<file path="src/rtl/rps_pkg.sv">
// Shared constants for the stone/paper/scissors match scorer:
// result codes from the round judge, FSM state encoding and winner codes.
package rps_pkg;

   // Round result codes produced by the judge
   localparam logic [7:0] RES_TIE = 8'd0;
   localparam logic [7:0] RES_P1  = 8'd49;
   localparam logic [7:0] RES_P2  = 8'd50;
   localparam logic [7:0] RES_INV = 8'd63;

   // Scorer FSM state encoding
   localparam logic [1:0] IDLE = 2'd0;
   localparam logic [1:0] PLAY = 2'd1;
   localparam logic [1:0] OVER = 2'd2;

   // match_winner encoding
   localparam logic [1:0] WIN_NONE = 2'b00;
   localparam logic [1:0] WIN_P1   = 2'b01;
   localparam logic [1:0] WIN_P2   = 2'b10;
   localparam logic [1:0] WIN_DRAW = 2'b11;

endpackage

</file>
<file path="src/rtl/rps_sat_counter.sv">
// Saturating up-counter with synchronous clear; en freezes the count entirely.
module rps_sat_counter #(
   parameter int unsigned W = 4
) (
   input  logic         clk,
   input  logic         rst_n,
   input  logic         en,
   input  logic         clr,
   input  logic         inc,
   output logic [W-1:0] count
);

   // Clear has priority over increment; increments stop at all-ones
   always_ff @(posedge clk or negedge rst_n) begin
      if (!rst_n) begin
         count <= '0;
      end else if (en) begin
         if (clr) begin
            count <= '0;
         end else if (inc && (count != {W{1'b1}})) begin
            count <= count + W'(1);
         end
      end
   end

endmodule

</file>
<file path="src/rtl/rps_match_scorer.sv">
// First-to-WIN_TARGET match scorer fed by the round judge over valid/ready.
// Optional feature macro: RPS_TIE_LIMIT_EN -- MAX_TIES consecutive accepted
// ties end the match as a draw (MAX_TIES exists only in that build).
module rps_match_scorer
   import rps_pkg::*;
#(
   parameter int unsigned WIN_TARGET = 3,
   parameter int unsigned SCORE_W    = 4
`ifdef RPS_TIE_LIMIT_EN
   ,
   parameter int unsigned MAX_TIES   = 5
`endif
) (
   input  logic               clk,
   input  logic               rst_n,
   input  logic               ena,
   input  logic               start,
   input  logic               res_valid,
   input  logic [7:0]         res_code,
   output logic               res_ready,
   output logic [SCORE_W-1:0] p1_score,
   output logic [SCORE_W-1:0] p2_score,
   output logic [SCORE_W-1:0] inv_cnt,
   output logic               match_over,
   output logic [1:0]         match_winner
);

   logic [1:0] state_q;
   logic [1:0] state_d;
   logic       over_d;
   logic [1:0] winner_d;
   logic       accept;
   logic       take;
   logic       code_tie;
   logic       code_p1;
   logic       code_p2;
   logic       code_inv;
   logic       p1_win;
   logic       p2_win;
   logic       tie_end;

   // Ready is combinational on state and ena; upstream sees it in the same cycle
   assign res_ready = ena & (state_q == PLAY);
   assign accept    = res_valid & res_ready;
   // A start in the same cycle drops the result
   assign take      = accept & ~start;

   assign code_tie = (res_code == RES_TIE);
   assign code_p1  = (res_code == RES_P1);
   assign code_p2  = (res_code == RES_P2);
   // '?' and every unrecognised code count as invalid
   assign code_inv = (res_code == RES_INV) | ~(code_tie | code_p1 | code_p2);

   // The increment that reaches WIN_TARGET decides the match on the same edge
   assign p1_win = take & code_p1 & (p1_score == SCORE_W'(WIN_TARGET - 1));
   assign p2_win = take & code_p2 & (p2_score == SCORE_W'(WIN_TARGET - 1));

`ifdef RPS_TIE_LIMIT_EN
   localparam int unsigned TIE_W = $clog2(MAX_TIES + 1);
   logic [TIE_W-1:0] tie_run;

   // Run of consecutive accepted ties; any non-tie accept breaks the run
   rps_sat_counter #(.W(TIE_W)) u_tie_run (
      .clk   (clk),
      .rst_n (rst_n),
      .en    (ena),
      .clr   (start | (accept & ~code_tie)),
      .inc   (take & code_tie),
      .count (tie_run)
   );

   assign tie_end = take & code_tie & (tie_run == TIE_W'(MAX_TIES - 1));
`else
   assign tie_end = 1'b0;
`endif

   rps_sat_counter #(.W(SCORE_W)) u_p1_score (
      .clk   (clk),
      .rst_n (rst_n),
      .en    (ena),
      .clr   (start),
      .inc   (take & code_p1),
      .count (p1_score)
   );

   rps_sat_counter #(.W(SCORE_W)) u_p2_score (
      .clk   (clk),
      .rst_n (rst_n),
      .en    (ena),
      .clr   (start),
      .inc   (take & code_p2),
      .count (p2_score)
   );

   rps_sat_counter #(.W(SCORE_W)) u_inv_cnt (
      .clk   (clk),
      .rst_n (rst_n),
      .en    (ena),
      .clr   (start),
      .inc   (take & code_inv),
      .count (inv_cnt)
   );

   // Next state and next match result
   always_comb begin
      state_d  = state_q;
      over_d   = match_over;
      winner_d = match_winner;
      case (state_q)
         IDLE, OVER: begin
            if (start) begin
               state_d  = PLAY;
               over_d   = 1'b0;
               winner_d = WIN_NONE;
            end
         end
         PLAY: begin
            if (start) begin
               over_d   = 1'b0;
               winner_d = WIN_NONE;
            end else if (p1_win) begin
               state_d  = OVER;
               over_d   = 1'b1;
               winner_d = WIN_P1;
            end else if (p2_win) begin
               state_d  = OVER;
               over_d   = 1'b1;
               winner_d = WIN_P2;
            end else if (tie_end) begin
               state_d  = OVER;
               over_d   = 1'b1;
               winner_d = WIN_DRAW;
            end
         end
         default: begin
            state_d  = IDLE;
            over_d   = 1'b0;
            winner_d = WIN_NONE;
         end
      endcase
   end

   // State and match result registers, frozen while ena is low
   always_ff @(posedge clk or negedge rst_n) begin
      if (!rst_n) begin
         state_q      <= IDLE;
         match_over   <= 1'b0;
         match_winner <= WIN_NONE;
      end else if (ena) begin
         state_q      <= state_d;
         match_over   <= over_d;
         match_winner <= winner_d;
      end
   end

endmodule

</file>
<file path="config.mk">
export PLATFORM = ihp-sg13g2
export DESIGN_NAME = rps_match_scorer
export DESIGN_NICKNAME = d
export VERILOG_FILES = /design/src/rtl/rps_pkg.sv /design/src/rtl/rps_sat_counter.sv /design/src/rtl/rps_match_scorer.sv
export SDC_FILE = /design/constraint.sdc
export NUM_CORES = 1
export LEC_CHECK = 0
export BUFFER_PORTS_ARGS = -buffer_cell sg13g2_buf_2
export CORE_AREA = 20 20 83 86
export CTS_BUF_LIST = sg13g2_buf_2 sg13g2_buf_4 sg13g2_buf_8
export CTS_CLUSTER_DIAMETER = 100
export DETAILED_ROUTE_END_ITERATION = 8
export DIE_AREA = 0 0 103 106
export PLACE_DENSITY = 0.71
export SYNTH_ARGS = -nofsm -noshare
export SYNTH_HDL_FRONTEND = slang
export SYNTH_HIERARCHICAL = 1
export SYNTH_SLANG_ARGS = --single-unit
</file>
<file path="constraint.sdc">
create_clock -name clk -period 3.3 [get_ports clk]
set_clock_uncertainty 0.05 [all_clocks]
set_input_delay 0.33 -clock clk [delete_from_list [all_inputs] [get_ports clk]]
set_output_delay 0.33 -clock clk [all_outputs]
set_load 0.005 [all_outputs]
</file>
<file path="ihp-sg13g2_excerpts/config.mk">
# Excerpt of ihp-sg13g2/config.mk
# A value set with ?= is a default, which the design's own settings replace.
export DONT_USE_CELLS += \
sg13g2_lgcp_1 \
sg13g2_sighold \
sg13g2_slgcp_1 \
sg13g2_dfrbp_2
export MIN_ROUTING_LAYER    ?= Metal2
export MAX_ROUTING_LAYER    ?= Metal5
</file>
<file path="ihp-sg13g2_excerpts/tech.lef">
# Excerpt of ihp-sg13g2/lef/sg13g2_tech.lef
LAYER Metal1
  TYPE ROUTING ;
  DIRECTION HORIZONTAL ;
  PITCH 0.42 ;
  WIDTH 0.16 ;
END Metal1
LAYER Metal2
  TYPE ROUTING ;
  DIRECTION VERTICAL ;
  PITCH 0.48 ;
  WIDTH 0.20 ;
END Metal2
LAYER Metal3
  TYPE ROUTING ;
  DIRECTION HORIZONTAL ;
  PITCH 0.42 ;
  WIDTH 0.20 ;
END Metal3
LAYER Metal4
  TYPE ROUTING ;
  DIRECTION VERTICAL ;
  PITCH 0.48 ;
  WIDTH 0.20 ;
END Metal4
LAYER Metal5
  TYPE ROUTING ;
  DIRECTION HORIZONTAL ;
  PITCH 0.42 ;
  WIDTH 0.20 ;
END Metal5
# Excerpt of ihp-sg13g2/lef/sg13g2_stdcell.lef
SITE CoreSite
  CLASS CORE ;
  SIZE 0.48 BY 3.78 ;
END CoreSite
</file>
<file path="ihp-sg13g2_excerpts/setRC.tcl">
# Excerpt of ihp-sg13g2/setRC.tcl
# kohm/um and pF/um, for estimates until the routed wires are extracted.
set_layer_rc -layer Metal2 -resistance 2.53519E-03 -capacitance 1.69121E-04
set_layer_rc -layer Metal3 -resistance 1.54329E-03 -capacitance 1.82832E-04
set_layer_rc -layer Metal4 -resistance 6.31424E-04 -capacitance 1.66454E-04
set_layer_rc -layer Metal5 -resistance 6.84051E-04 -capacitance 8.57431E-05
set_wire_rc -signal -resistance 2.07259E-03 -capacitance 1.73072E-04
set_wire_rc -clock -resistance 2.48603E-03 -capacitance 1.44812E-04
</file>
<file path="ihp-sg13g2_excerpts/cells.lib">
/* Excerpt of the cell library that the flow read, with its values unchanged. Cells: for some kinds
   of gate, the type with the most instances after synthesis of run 1. It also covers part of the
   worst setup path after synthesis of run 1. Some of that path's arcs have their delay table, with
   only the index points near the path's slews and loads. Where several tables fit an arc's edges,
   the slowest sets its delay; tables that set no delay on this path are left out. The other tables
   are samples, cut to their first index points. Other cells, attributes and tables are omitted. */
/* ihp-sg13g2/lib/sg13g2_stdcell_typ_1p20V_25C.lib */
library (sg13g2_stdcell_typ_1p20V_25C) {
  delay_model : table_lookup;
  capacitive_load_unit (1,pf);
  leakage_power_unit : "1pW";
  time_unit : "1ns";
  voltage_unit : "1V";
  nom_temperature : 25;
  nom_voltage : 1.2;
  operating_conditions (sg13g2_stdcell_typ_1p20V_25C) {
    process : 1;
    temperature : 25;
    voltage : 1.2;
  }
  power_lut_template (POWER_7x7ds1) {
    variable_1 : input_transition_time;
    variable_2 : total_output_net_capacitance;
  }
  lu_table_template (TIMING_DELAY_7x7ds1) {
    variable_1 : input_net_transition;
    variable_2 : total_output_net_capacitance;
  }
  power_lut_template (passive_POWER_7x1ds1) {
    variable_1 : input_transition_time;
  }
  cell (sg13g2_a21oi_1) {
    area : 9.072;
    cell_leakage_power : 114.477;
    pin (Y) {
      direction : "output";
      function : "!((A1*A2)+B1)";
      timing () {
        related_pin : "A2";
        timing_sense : negative_unate;
        timing_type : combinational;
        cell_fall (TIMING_DELAY_7x7ds1) {
          index_1 ("0.0186, 0.0966");
          index_2 ("0.001, 0.0234");
          values ( \
            "0.0437264, 0.138243", \
            "0.0725252, 0.175583" \
          );
        }
      }
      timing () {
        related_pin : "B1";
        timing_sense : negative_unate;
        timing_type : combinational;
        when : "(A1 * !A2)";
        cell_rise (TIMING_DELAY_7x7ds1) {
          index_1 ("0.0186, 0.0966");
          index_2 ("0.001, 0.0234");
          values ( \
            "0.0442518, 0.177882", \
            "0.0714742, 0.213119" \
          );
        }
      }
      internal_power () {
        related_pin : "B1";
        rise_power (POWER_7x7ds1) {
          index_1 ("0.0186, 0.0966");
          index_2 ("0.001, 0.0234");
          values ( \
            "0.00220478, 0.00264468", \
            "0.00214634, 0.00240001" \
          );
        }
      }
    }
    pin (A1) {
      direction : "input";
      capacitance : 0.00301392;
    }
    pin (A2) {
      direction : "input";
      capacitance : 0.00304949;
    }
    pin (B1) {
      direction : "input";
      capacitance : 0.00287829;
    }
  }
  cell (sg13g2_and4_1) {
    area : 14.5152;
    pin (X) {
      direction : "output";
      function : "(A*B*C*D)";
      timing () {
        related_pin : "C";
        timing_sense : positive_unate;
        timing_type : combinational;
        cell_rise (TIMING_DELAY_7x7ds1) {
          index_1 ("0.0966, 0.174");
          index_2 ("0.001, 0.0234");
          values ( \
            "0.163985, 0.247489", \
            "0.185561, 0.270213" \
          );
        }
      }
    }
    pin (A) {
      direction : "input";
      capacitance : 0.00236977;
    }
    pin (B) {
      direction : "input";
      capacitance : 0.00249579;
    }
    pin (C) {
      direction : "input";
      capacitance : 0.00249119;
    }
    pin (D) {
      direction : "input";
      capacitance : 0.00249915;
    }
  }
  cell (sg13g2_dfrbpq_1) {
    area : 48.9888;
    cell_leakage_power : 510.516;
    pin (Q) {
      direction : "output";
      function : "IQ";
    }
    pin (CLK) {
      direction : "input";
      capacitance : 0.00276968;
      internal_power () {
        rise_power (passive_POWER_7x1ds1) {
          index_1 ("0.0186, 0.0966");
          values ( \
            "0.0110468, 0.0106605" \
          );
        }
      }
    }
    pin (D) {
      direction : "input";
      capacitance : 0.00141962;
    }
    pin (RESET_B) {
      direction : "input";
      capacitance : 0.00508666;
    }
    ff (IQ,IQN) {
      clear : "RESET_B'";
      clocked_on : "CLK";
      next_state : "D";
    }
  }
  cell (sg13g2_nor2_1) {
    area : 7.2576;
    cell_leakage_power : 82.9235;
    pin (Y) {
      direction : "output";
      function : "!(A+B)";
      timing () {
        related_pin : "A";
        timing_sense : negative_unate;
        timing_type : combinational;
        cell_rise (TIMING_DELAY_7x7ds1) {
          index_1 ("0.0186, 0.0966");
          index_2 ("0.001, 0.0234, 0.039");
          values ( \
            "0.0419479, 0.172917, 0.262696", \
            "0.0656106, 0.20404, 0.294121" \
          );
        }
      }
    }
    pin (A) {
      direction : "input";
      capacitance : 0.00304068;
    }
    pin (B) {
      direction : "input";
      capacitance : 0.00291906;
    }
  }
  cell (sg13g2_or4_1) {
    area : 14.5152;
    pin (X) {
      direction : "output";
      function : "(A+B+C+D)";
      timing () {
        related_pin : "A";
        timing_sense : positive_unate;
        timing_type : combinational;
        cell_fall (TIMING_DELAY_7x7ds1) {
          index_1 ("0.0186, 0.0966");
          index_2 ("0.001, 0.0234");
          values ( \
            "0.186325, 0.273292", \
            "0.21251, 0.299456" \
          );
        }
      }
    }
    pin (A) {
      direction : "input";
      capacitance : 0.00258785;
    }
    pin (B) {
      direction : "input";
      capacitance : 0.00249715;
    }
    pin (C) {
      direction : "input";
      capacitance : 0.00246439;
    }
    pin (D) {
      direction : "input";
      capacitance : 0.00238229;
    }
  }
}
</file>
# After elaboration in Yosys (flattened, before gate mapping)
# Cells that the tools add are included.
[word_totals]
regBits = 17
input_bits = 13
out_inout_bits = 16
word_cells = 70
[classes]
add_sub_neg = 3
eq_ne = 14
n_mux = 20
n_bitwise = 13
n_reduce_logical = 14
[op_table]
columns = ["op", "n"]
rows = [
  ["8-bit by 6-bit == test with 1-bit output, second input constant", 3],
  ["4-bit 2-to-1 mux", 6],
  ["4-bit inequality test, second input constant", 4],
  ["2-bit 2-to-1 mux", 7],
  ["4-bit by 1-bit adder with 4-bit output, second input constant", 3],
  ["1-bit AND", 8],
  ["4-bit by 2-bit == test with 1-bit output, second input constant", 2],
  ["8-bit logical NOT", 1],
  ["2-bit one-hot mux with 2 select lines", 2],
  ["2-bit AND reduction", 3],
  ["2-bit nonzero test", 3],
  ["1-bit 2-to-1 mux", 4],
  ["2-bit inequality test, second input constant", 2],
  ["4-bit AND reduction", 1],
  ["1-bit logical AND", 3],
  ["3-bit inequality test, second input constant", 1],
  ["1-bit bitwise OR", 3],
  ["3-bit AND reduction", 1],
  ["2-bit by 1-bit == test with 1-bit output, second input constant", 1],
  ["2-bit == test, second input constant", 1],
  ["2-bit logical NOT", 1],
  ["1-bit inverter", 2],
  ["1-bit one-hot mux with 2 select lines", 1],
  ["2-bit OR reduction", 1],
]

# Longest topological paths before layout
# Gate-level depths: netlist of run 1.
[logic_depth]
ltp_word = 10
depth_mapped = 7
ltp_nobuf = 7

# By module
# Netlist of run 1, hierarchy kept.
[modules_own_cells]
columns = ["mod", "n_inst", "cells_per_inst", "area_each_um2", "seq_area_each_um2"]
rows = [
  ["rps_sat_counter", 3, 20, 352.0, 196.0],
  ["rps_match_scorer", 1, 43, 640.4, 244.9],
]

# Least setup slack after synthesis of run 1
# No wires, ideal clock.
[synth_timing]
path_type = "input port to flip-flop"
start = "input port res_code[6]"
end = "register u_p1_score.count[3]"
setup_ns = 0.124
arrival_ns = 1.201
required_ns = 3.126
slack_ns = 1.925
path_stages = 6
path_buffers = 0
path_cell_list = "or4_1 or4_2 nor2_1 and4_1 a21oi_1 a21oi_1"
[synth_via]
elab_chain_len = 5
[synth_lines]
columns = ["item", "line_no", "source"]
rows = [
  ["start, declared", "rps_match_scorer.sv:19", "input logic [7:0] res_code,"],
  ["8-bit by 6-bit == test with 1-bit output", "rps_match_scorer.sv:49", "assign code_p1 = (res_code == RES_P1);"],
  ["1-bit AND", "rps_match_scorer.sv:82", ".inc (take & code_p1),"],
  ["1-bit logical AND", "rps_sat_counter.sv:20", "end else if (inc && (count != {W{1'b1}})) begin"],
  ["2-bit nonzero test (no source line)", "-", ""],
  ["2-bit AND reduction (no source line)", "-", ""],
  ["end signal, assigned", "rps_sat_counter.sv:21", "count <= count + W'(1);"],
  ["end, declared", "rps_sat_counter.sv:10", "output logic [W-1:0] count"],
]
# No other way between the ends.
# A chain may end at the register's enable or synchronous reset.

# Worst setup path in the final report of run 1
[layout_timing]
start = "register state_q[1]"
end = "register u_p2_score.count[2]"
[layout_via]
elab_chain_len = 8
[layout_lines]
columns = ["item", "line_no", "source"]
rows = [
  ["start, declared", "rps_match_scorer.sv:28", "logic [1:0] state_q;"],
  ["start signal, assigned", "rps_match_scorer.sv:150", "state_q <= state_d;"],
  ["2-bit by 1-bit == test with 1-bit output", "rps_match_scorer.sv:43", "assign res_ready = ena & (state_q == PLAY);"],
  ["1-bit AND", "rps_match_scorer.sv:43", ""],
  ["1-bit AND", "rps_match_scorer.sv:44", "assign accept = res_valid & res_ready;"],
  ["1-bit AND", "rps_match_scorer.sv:46", "assign take = accept & ~start;"],
  ["1-bit AND", "rps_match_scorer.sv:91", ".inc (take & code_p2),"],
  ["1-bit logical AND", "rps_sat_counter.sv:20", ""],
  ["2-bit nonzero test (no source line)", "-", ""],
  ["2-bit AND reduction (no source line)", "-", ""],
  ["end signal, assigned", "rps_sat_counter.sv:21", ""],
  ["end, declared", "rps_sat_counter.sv:10", ""],
]
# No other way between the ends.

# Cells and area after synthesis of run 1, for the excerpt's cell types
[synth_cell_usage]
columns = ["cell_type", "n", "area_um2"]
rows = [
  ["a21oi_1", 18, 163.3],
  ["dfrbpq_1", 17, 832.8],
  ["nor2_1", 8, 58.1],
  ["and4_1", 3, 43.5],
  ["or4_1", 2, 29.0],
  ["types not in the excerpt (17)", 55, 569.7],
  ["total", 103, 1696.4],
]

# Worst setup path after synthesis of run 1, arc by arc
# No wires, ideal clock.
[synth_launch]
path_type = "input port to flip-flop"
input_arrival_ns = 0.3300
[synth_path_arcs]
columns = ["cell_type", "pins", "edge_in_out", "in_slew_ns", "load_pF", "cell_delay_ns"]
rows = [
  ["or4_1", "A -> X", "fall -> fall", 0.0000, 0.0104, 0.2167],
  ["or4_2", "D -> X", "fall -> fall", 0.0658, 0.0061, 0.2143],
  ["nor2_1", "A -> Y", "fall -> rise", 0.0575, 0.0112, 0.1149],
  ["and4_1", "C -> X", "rise -> rise", 0.1167, 0.0090, 0.1995],
  ["a21oi_1", "A2 -> Y", "rise -> fall", 0.0623, 0.0028, 0.0679],
  ["a21oi_1", "B1 -> Y", "fall -> rise", 0.0507, 0.0014, 0.0579],
]
[synth_capture]
arrival_ns = 1.2013
required_ns = 3.1263
slack_ns = 1.9250

==> results.sh, run 1 <==
export IMPL_drt_first_pass_iters=4
export IMPL_dp_hpwl_um=2880
export IMPL_drv_slew=0
export IMPL_drv_fanout=0
export IMPL_drt_iter0_drc=73
export IMPL_nFillCells=225
export IMPL_worstPathRequired_ns=3.30
export IMPL_antenna_cells=0
export IMPL_fin_util=0.547
export IMPL_synth_nets=116
export IMPL_syn_inst=103
export IMPL_crit_type="reg -> reg"
export IMPL_io_buffers=28
export IMPL_crit_path_end_kind="flop"
export IMPL_fmax_mhz=711
export IMPL_finalNonFillerCells=146
export IMPL_min_path_type="reg -> reg"
export IMPL_path_common_cell="nor2_1"
export IMPL_cap_violations=0
export IMPL_num_io_pins=29
export IMPL_syn_area_sq_um=1700
export IMPL_synth_simple_area_share=0.279
export IMPL_die_h_um=106
export IMPL_die_w_um=103
export IMPL_cp_num_buf_inv=0
export IMPL_power_leakage_nw=114
export IMPL_grt_pass1_wl_um=5620
export IMPL_maxSlewHeadroom=0.898
export IMPL_die_area_sq_um=10900
export IMPL_fin_crit_sh=0.426
export IMPL_tightest_slew_ns=0.256
export IMPL_crit_chain="nand3b_1 -> or4_2 -> nor2_1 -> and4_1 -> nor2_1 -> a221oi_1"
export IMPL_setup_violations=0
export IMPL_clkSlewWorstSetupHoldPaths_ns=0.05
export IMPL_multiInputGateArea_sq_um=826
export IMPL_cp_start_kind="flop"
export IMPL_status="complete, no violations"
export IMPL_dp_worst_setup_slack_ns=1.73
export IMPL_numCtsBuffers=5
export IMPL_cts_setup_buffers=0
export IMPL_grt_ovfl_total=0
export IMPL_cts_root_buffer="buf_2"
export IMPL_synth_comb_area_leader="simple AND/OR/NAND/NOR gates"
export IMPL_layout_common_cells="33 x buf_2, 18 x a21oi_1, 17 x dfrbpq_1"
export IMPL_nWellTaps=0
export IMPL_num_vias=924
export IMPL_cts_sink_count=17
export IMPL_cpPeakStageDelay_ns=0.30
export IMPL_finalSetupTns_ns=0
export IMPL_layout_nets=158
export IMPL_ys_types=22
export IMPL_fin_ws_ns=1.89
export IMPL_path_max_fanout=5
export IMPL_grt_setup_unrepaired="false"
export IMPL_hold_violations=0
export IMPL_fin_crit_ns=1.41
export IMPL_grt_pass1_vias=871
export IMPL_area_delta_synth_final_pct=21.6
export IMPL_ys_seq_area_frac=0.491
export IMPL_clock_path_buffers=2
export IMPL_h_tree_depth=2
export IMPL_drc_errors=0
export IMPL_power_density_nw_per_um2=197
export IMPL_grt_max_degree=9
export IMPL_synth_compound_area_share=0.196
export IMPL_yosysWarnings=6
export IMPL_synthXorXnorAreaFrac=0
export IMPL_cts_hold_buf=0
export IMPL_grt_antenna_before_repair=0
export IMPL_seq_area_sq_um=833
export IMPL_gp_congestion=0.496
export IMPL_placedCellCount=138
export IMPL_synth_seq_cells=17
export IMPL_track_usage=0.0478
export IMPL_drive_above_1_share=0.253
export IMPL_slowest_stage="or4_2"
export IMPL_core_area_sq_um=3770
export IMPL_final_common_cell="buf_2"
export IMPL_start_util=0.450
export IMPL_holdWs_ns=0.242
export IMPL_cp_arrival_ns=1.41
export IMPL_ir_drop_v=0.00105
export IMPL_drtAntennaViolNets=0
export IMPL_cp_top_family="simple AND/OR/NAND/NOR gates"
export IMPL_synth_mux_area_frac=0.0118
export IMPL_wirelength_um=3550
export IMPL_cts_tree="built"
export IMPL_postSynthAreaPerCell_sq_um=16.5
export IMPL_post_cts_resized=0
export IMPL_routedWlPerCell_um=24.3
export IMPL_vias_per_cell=6.33
export IMPL_insertion_delay_ns=0.19
export IMPL_row_count=16
[cells in the mapped netlist]
library cell  number  area (sq um)
a21oi_1           18           163
dfrbpq_1          17           833
nor2_1             8          58.1
inv_1              7          38.1
a221oi_1           6          87.1
nand2b_1           6          54.4
nand2_1            5          36.3
nor2b_1            5          45.4
o21ai_1            5          45.4
and2_1             4          36.3
and3_1             4          50.8
and4_1             3          43.5
nand3_1            3          27.2
a21o_1             2          25.4
nor4_2             2          43.5
or4_1              2          29.0
a22oi_1            1          10.8
mux2_2             1          20.0
nand3b_1           1          12.7
nor3_1             1          9.07
nor4_1             1          10.9
or4_2              1          16.3
[metal layers]
| layer | vias to the layer above | wire length, um | track usage |
|---|---|---|---|
| Metal2 | 419 | 2060 | 0.134 |
| Metal1 | 479 | - | - |
| Metal5 | - | 0 | 0 |
| Metal4 | 0 | 74 | 0 |
| Metal3 | 26 | 1410 | 0.0671 |
[worst paths after layout]
check / from / to / slack [ns] / cells after the start
worst max-delay path: state_q[1] / u_p2_score/count[2] / 1.89 / 6
max in group asynchronous: rst_n / match_winner[0] / 2.64 / 2
worst min-delay path: match_winner[1] / match_winner[1] / 0.24 / 2
worst max register to register: state_q[1] / u_p2_score/count[2] / 1.89 / 6
min in group asynchronous: rst_n / u_inv_cnt/count[1] / 0.28 / 1
worst min register to register: match_winner[1] / match_winner[1] / 0.24 / 2
[cell families after synthesis]
kind of cell           after synthesis
AND/OR/NAND/NOR                     46
AO/OA/AOI/OAI                       32
flip-flops                          17
buffers and inverters                7
multiplexers                         1
[worst register-to-register path, stage delays in order, from the launching register on]
cell and delay, ns:
dfrbpq_1 0.22, nand3b_1 0.21, or4_2 0.30, nor2_1 0.15
and4_1 0.22, nor2_1 0.05, a221oi_1 0.08
[power by group]
part / total (mW) / switching (mW) / internal (mW)
registers: 0.289 / 0.00465 / 0.285
clock network: 0.0803 / 0.0475 / 0.0328
logic: 0.0366 / 0.0193 / 0.0173
[metrics by stage]
step / area [sq um] / power, mW
6_report: 2060 / 0.406
5_1_grt: 2060 / 0.420
4_1_cts: 2060 / 0.409
3_5_place_dp: 2000 / 0.331
3_3_place_gp: 2000 / 0.329
2_1_floorplan: 1700 / 0.310
[sequential cells by signal, indices dropped and copies added (netlist names)]
| signal | cells |
|---|---|
| match_over | 1 |
| u_p2_score/count | 4 |
| u_inv_cnt/count | 4 |
| state_q | 2 |
| u_p1_score/count | 4 |
| match_winner | 2 |
[layout make-up]
class,count,area share
clock buffers,5,0.0220
clock inverters,3,0.00792
inverters,7,0.0185
multi-input cells,79,0.400
flip-flops and latches,17,0.404
repair buffers,35,0.148
Power figures use the tool's default switching activity.
==> run 2: changes to the inputs <==
- clock period: 3.3 -> 1.4 ns (I/O delays scaled with it)
==> run 2 against run 1 <==
- critical path depth increased by 1
- via count is 2.4% lower
- design area is 1.1% higher
- first-iteration DRC count is 15% lower
- sequential power is 140% higher
- non-clock buffer count grew 3
- worst hold slack got worse by 0.15 ns
- utilization up 0.58 points
- die area stayed put
- setup slack lost 1.8 ns
- routed wire length increased by 2.2%
- largest cell class unchanged
- highest routed layer is now Metal5
==> results.sh, run 2 (synthesis results as in run 1) <==
export IMPL_status="complete, no violations"
export IMPL_top_regs="u_inv_cnt/count: 4 flops, u_p1_score/count: 4 flops, u_p2_score/count: 4 flops"
export IMPL_dp_hpwl_um=2900
export IMPL_num_io_pins=29
export IMPL_cp_start_kind="flop"
export IMPL_wirelength_um=3620
export IMPL_cp_arrival_ns=1.33
export IMPL_cap_violations=0
export IMPL_vias_per_cell=6.05
export IMPL_grt_setup_unrepaired="false"
export IMPL_route_metal4_wl_um=140
export IMPL_core_area_sq_um=3770
export IMPL_maxSlewHeadroom=0.887
export IMPL_min_path_type="in -> async"
export IMPL_drt_metal2_wl_um=2120
export IMPL_grt_ovfl_total=0
export IMPL_setup_violations=0
export IMPL_nFillCells=229
export IMPL_cp_top_family="simple AND/OR/NAND/NOR gates"
export IMPL_tightest_slew_ns=0.283
export IMPL_routedWlPerCell_um=24.3
export IMPL_path_max_fanout=4
export IMPL_grt_pass1_wl_um=5550
export IMPL_grt_pass1_vias=890
export IMPL_row_count=16
export IMPL_fmax_mhz=764
export IMPL_drtAntennaViolNets=0
export IMPL_hold_violations=0
export IMPL_rrSetupSlack_ns=0.09
export IMPL_fin_ws_ns=0.0911
export IMPL_slowest_stage="or4_2"
export IMPL_io_buffers=28
export IMPL_die_h_um=106
export IMPL_cts_hold_buf=0
export IMPL_layout_nets=161
export IMPL_finalNonFillerCells=149
export IMPL_cts_tree="built"
export IMPL_grt_antenna_before_repair=0
export IMPL_start_util=0.450
export IMPL_fin_crit_ns=1.31
export IMPL_post_cts_resized=0
export IMPL_dp_worst_setup_slack_ns=0.0407
export IMPL_ir_drop_v=0.00369
export IMPL_drt_first_pass_iters=4
export IMPL_clock_path_buffers=2
export IMPL_layout_common_cells="33 x buf_2, 18 x a21oi_1, 17 x dfrbpq_1"
export IMPL_worstPathRequired_ns=1.43
export IMPL_placedCellCount=141
export IMPL_h_tree_depth=2
export IMPL_numCtsBuffers=5
export IMPL_fin_crit_sh=0.935
export IMPL_r2r_cells=7
export IMPL_fin_util=0.552
export IMPL_cpPeakStageDelay_ns=0.27
export IMPL_total_power_uw=956
export IMPL_cts_setup_buffers=0
export IMPL_cts_sink_count=17
export IMPL_r2r_start="state_q[0]"
export IMPL_multiInputGateArea_sq_um=826
export IMPL_crit_path_end_kind="flop"
export IMPL_gp_congestion=0.492
export IMPL_wl_metal3_um=1360
export IMPL_power_leakage_nw=112
export IMPL_clkSlewWorstSetupHoldPaths_ns=0.06
export IMPL_die_w_um=103
export IMPL_drt_iter0_drc=62
export IMPL_nWellTaps=0
export IMPL_finalSetupTns_ns=0
export IMPL_antenna_cells=0
export IMPL_num_vias=902
export IMPL_cp_num_buf_inv=1
export IMPL_final_common_cell="buf_2"
export IMPL_area_delta_synth_final_pct=22.9
export IMPL_drv_fanout=0
export IMPL_power_density_nw_per_um2=459
export IMPL_cts_root_buffer="buf_2"
export IMPL_seq_area_sq_um=833
export IMPL_reg2reg_to="u_p1_score/count[1]"
export IMPL_drive_above_1_share=0.248
export IMPL_crit_chain="nand3b_1 -> or4_2 -> nor2_1 -> buf_1 -> nand3_1 -> o21ai_1 -> a21oi_1"
export IMPL_track_usage=0.0480
export IMPL_crit_type="reg -> reg"
export IMPL_drv_slew=0
export IMPL_insertion_delay_ns=0.19
export IMPL_die_area_sq_um=10900
export IMPL_drc_errors=0
export IMPL_grt_max_degree=9
[run 2: cell count changes in the layout (fill, tap and decap cells not counted), sizes merged]
| cell | delta |
|---|---|
| buf | +3 |
[run 2: cell type report]
type	count	share of cell area
repair buffers	38	0.157
flip-flops and latches	17	0.399
clock buffers	5	0.0218
multi-input cells	79	0.396
inverters	7	0.0183
clock inverters	3	0.00783
[run 2: worst max path at each step]
| stage | end | slack, ns | depth (start not counted) | start |
|---|---|---|---|---|
| after global placement | u_p2_score/count[3] | 0.1 | 7 | res_code[6] |
| after global routing | u_p1_score/count[2] | 0.02 | 6 | state_q[0] |
| after CTS | u_p1_score/count[1] | 0.1 | 7 | state_q[0] |
| after detailed placement | u_p1_score/count[1] | 0.04 | 8 | res_code[6] |
| final | u_p1_score/count[1] | 0.09 | 7 | state_q[0] |
| after floorplan | u_p1_score/count[3] | 0.16 | 6 | state_q[1] |
[run 2: report_power, final]
| part | internal (mW) | switching [mW] |
|---|---|---|
| sequential | 0.672 | 0.0114 |
| clock | 0.0772 | 0.107 |
| combinational | 0.0432 | 0.0462 |
| total | 0.792 | 0.164 |
[run 2: layer usage]
metal | track usage | vias up | share of wire
Metal1 | - | 485 | -
Metal5 | 0 | - | 0.00055
Metal2 | 0.138 | 389 | 0.58
Metal3 | 0.0648 | 26 | 0.38
Metal4 | 0 | 2 | 0.039
[run 2: stage by stage]
step	hold slack [ns]	area, sq um
final	0.0955	2080
after CTS	0.0854	2080
after detailed placement	0.236	2020
after global placement	0.225	2020
after global routing	0.0793	2080
after floorplan	0.159	1700
==> run 3: changes to the inputs <==
- TNS_END_PERCENT: unset -> 20
- clock period: 1.4 -> 1.25 ns (I/O delays scaled with it)
==> run 3 against run 2 <==
- routed wire length is 2.7% lower
- non-clock buffer count is 9 higher
- setup slack lost 0.016 ns
- via count grew 0.89%
- combinational power rose by 26%
- design area is 3.6% higher
- sequential power up 11%
==> results.sh, run 3 (synthesis results as in run 1) <==
export IMPL_status="complete, no violations"
export IMPL_r2r_cells=7
export IMPL_cts_tree="built"
export IMPL_cts_sink_count=17
export IMPL_cp_arrival_ns=1.18
export IMPL_fin_crit_sh=0.940
export IMPL_fmax_mhz=851
export IMPL_grt_pass1_wl_um=5750
export IMPL_row_count=16
export IMPL_path_max_fanout=3
export IMPL_power_density_nw_per_um2=496
export IMPL_drt_first_pass_iters=2
export IMPL_r2r_start="state_q[1]"
export IMPL_top_usage_layer="Metal2"
export IMPL_reg2reg_to="u_p1_score/count[1]"
export IMPL_final_common_cell="buf_2"
export IMPL_globalRoutemetal4Util=0
export IMPL_routedWlPerCell_um=22.3
export IMPL_metal3_usage=0.0688
export IMPL_setup_violations=0
export IMPL_num_io_pins=29
export IMPL_fin_ws_ns=0.0751
export IMPL_tightest_slew_ns=0.281
export IMPL_cts_root_buffer="buf_2"
export IMPL_gp_congestion=0.490
export IMPL_track_usage=0.0488
export IMPL_total_power_mw=1.07
export IMPL_maxSlewHeadroom=0.888
export IMPL_min_path_type="in -> async"
export IMPL_dp_worst_setup_slack_ns=-0.0446
export IMPL_insertion_delay_ns=0.18
export IMPL_drive_above_1_share=0.253
export IMPL_antenna_cells=0
export IMPL_h_tree_depth=2
export IMPL_nFillCells=223
export IMPL_rrSetupSlack_ns=0.08
export IMPL_fin_crit_ns=1.17
export IMPL_worstPathRequired_ns=1.26
export IMPL_drt_metal2_wl_um=2100
export IMPL_wl_metal3_um=1400
export IMPL_die_w_um=103
export IMPL_layout_nets=170
export IMPL_drtAntennaViolNets=0
export IMPL_drc_errors=0
export IMPL_cts_hold_buf=0
export IMPL_cp_start_kind="flop"
export IMPL_hold_violations=0
export IMPL_crit_path_end_kind="flop"
export IMPL_grt_pass1_vias=951
export IMPL_top_regs="u_inv_cnt/count: 4 flops, u_p1_score/count: 4 flops, u_p2_score/count: 4 flops"
export IMPL_start_util=0.450
export IMPL_grt_ovfl_total=0
export IMPL_vias_per_cell=5.76
export IMPL_dp_hpwl_um=3040
export IMPL_layout_common_cells="34 x buf_2, 18 x a21oi_1, 18 x buf_1"
export IMPL_clock_path_buffers=2
export IMPL_io_buffers=28
export IMPL_ir_drop_v=0.00477
export IMPL_num_vias=910
export IMPL_grt_setup_unrepaired="true"
export IMPL_clkSlewWorstSetupHoldPaths_ns=0.05
export IMPL_wirelength_um=3530
export IMPL_cap_violations=0
export IMPL_die_area_sq_um=10900
export IMPL_drt_iter0_drc=47
export IMPL_die_h_um=106
export IMPL_grt_max_degree=9
export IMPL_crit_type="reg -> reg"
export IMPL_nWellTaps=0
export IMPL_core_area_sq_um=3770
export IMPL_grt_antenna_before_repair=0
export IMPL_grt_metal2_usage=0.137
export IMPL_power_leakage_nw=106
export IMPL_drv_fanout=0
export IMPL_numCtsBuffers=5
export IMPL_route_metal4_wl_um=22
export IMPL_drv_slew=0
export IMPL_area_delta_synth_final_pct=27.3
==> run 3: cell types whose count changed in the layout (fill, tap and decap cells not counted) <==
cell | before | now
buf_2 | 33 | 34
nor2_1 | 8 | 6
buf_1 | 10 | 18
nor2_2 | 0 | 2
==> run 3: per-layer routing <==
layer   share of wire  up-vias
Metal2           0.60      402
Metal3           0.40        6
Metal4         0.0062        0
Metal5              0        -
Metal1              -      502
==> run 3: report_power, final <==
group	internal, mW	switching, mW
Sequential	0.752	0.00740
Clock	0.0864	0.112
Combinational	0.0540	0.0587
==> run 3: layout make-up <==
cell class | instances | area (sq um) | area share
multi-input combinational | 79 | 833 | 0.386
clock inverter | 3 | 16.3 | 0.00756
inverter | 7 | 38.1 | 0.0176
sequential | 17 | 833 | 0.386
timing repair buffer | 47 | 394 | 0.182
clock buffer | 5 | 45.4 | 0.0210
==> run 3: metrics by stage <==
stage / TNS (ns) / instance area [sq um] / instances / utilization / hold WS [ns]
floorplan: 0 / 1700 / 103 / - / 0.144
global placement: -0.00773 / 2080 / 149 / 0.551 / 0.224
detailed placement: -0.179 / 2080 / 149 / 0.551 / 0.227
CTS: -0.0410 / 2140 / 157 / 0.568 / 0.0667
global route: -0.0396 / 2160 / 158 / 0.572 / 0.0540
finish: 0 / 2160 / 158 / 0.572 / 0.0711
==> run 3: worst max-delay path by stage <==
stage                      startpoint                  end  slack, ns  cells after the start
after floorplan            state_q[1]  u_p1_score/count[3]      0.007                      6
after global placement    res_code[6]  u_p1_score/count[1]     -0.007                      8
after detailed placement  res_code[6]  u_p1_score/count[1]      -0.04                      8
after CTS                  state_q[1]  u_p1_score/count[1]      -0.02                      7
after global routing       state_q[1]  u_p1_score/count[1]      -0.04                      7
final                      state_q[1]  u_p1_score/count[1]       0.08                      7
==> run 3: worst max-delay path: stages, from the launching register on <==
cell and delay [ns]:
dfrbpq_1 0.19, nand3b_1 0.12, or4_2 0.24, nor2_2 0.08, buf_2 0.10, nand3_1 0.09
o21ai_1 0.12, a21oi_1 0.07
==> run 3: timing repair <==
| action | 4_1_cts | 5_1_grt |
|---|---|---|
| endpoints found under the setup margin | 4 | 9 |
| setup buffers | 0 | 1 |
| endpoints found under the hold margin | 0 | 0 |
| pin swaps | 0 | 3 |
| resized for setup | 0 | 3 |
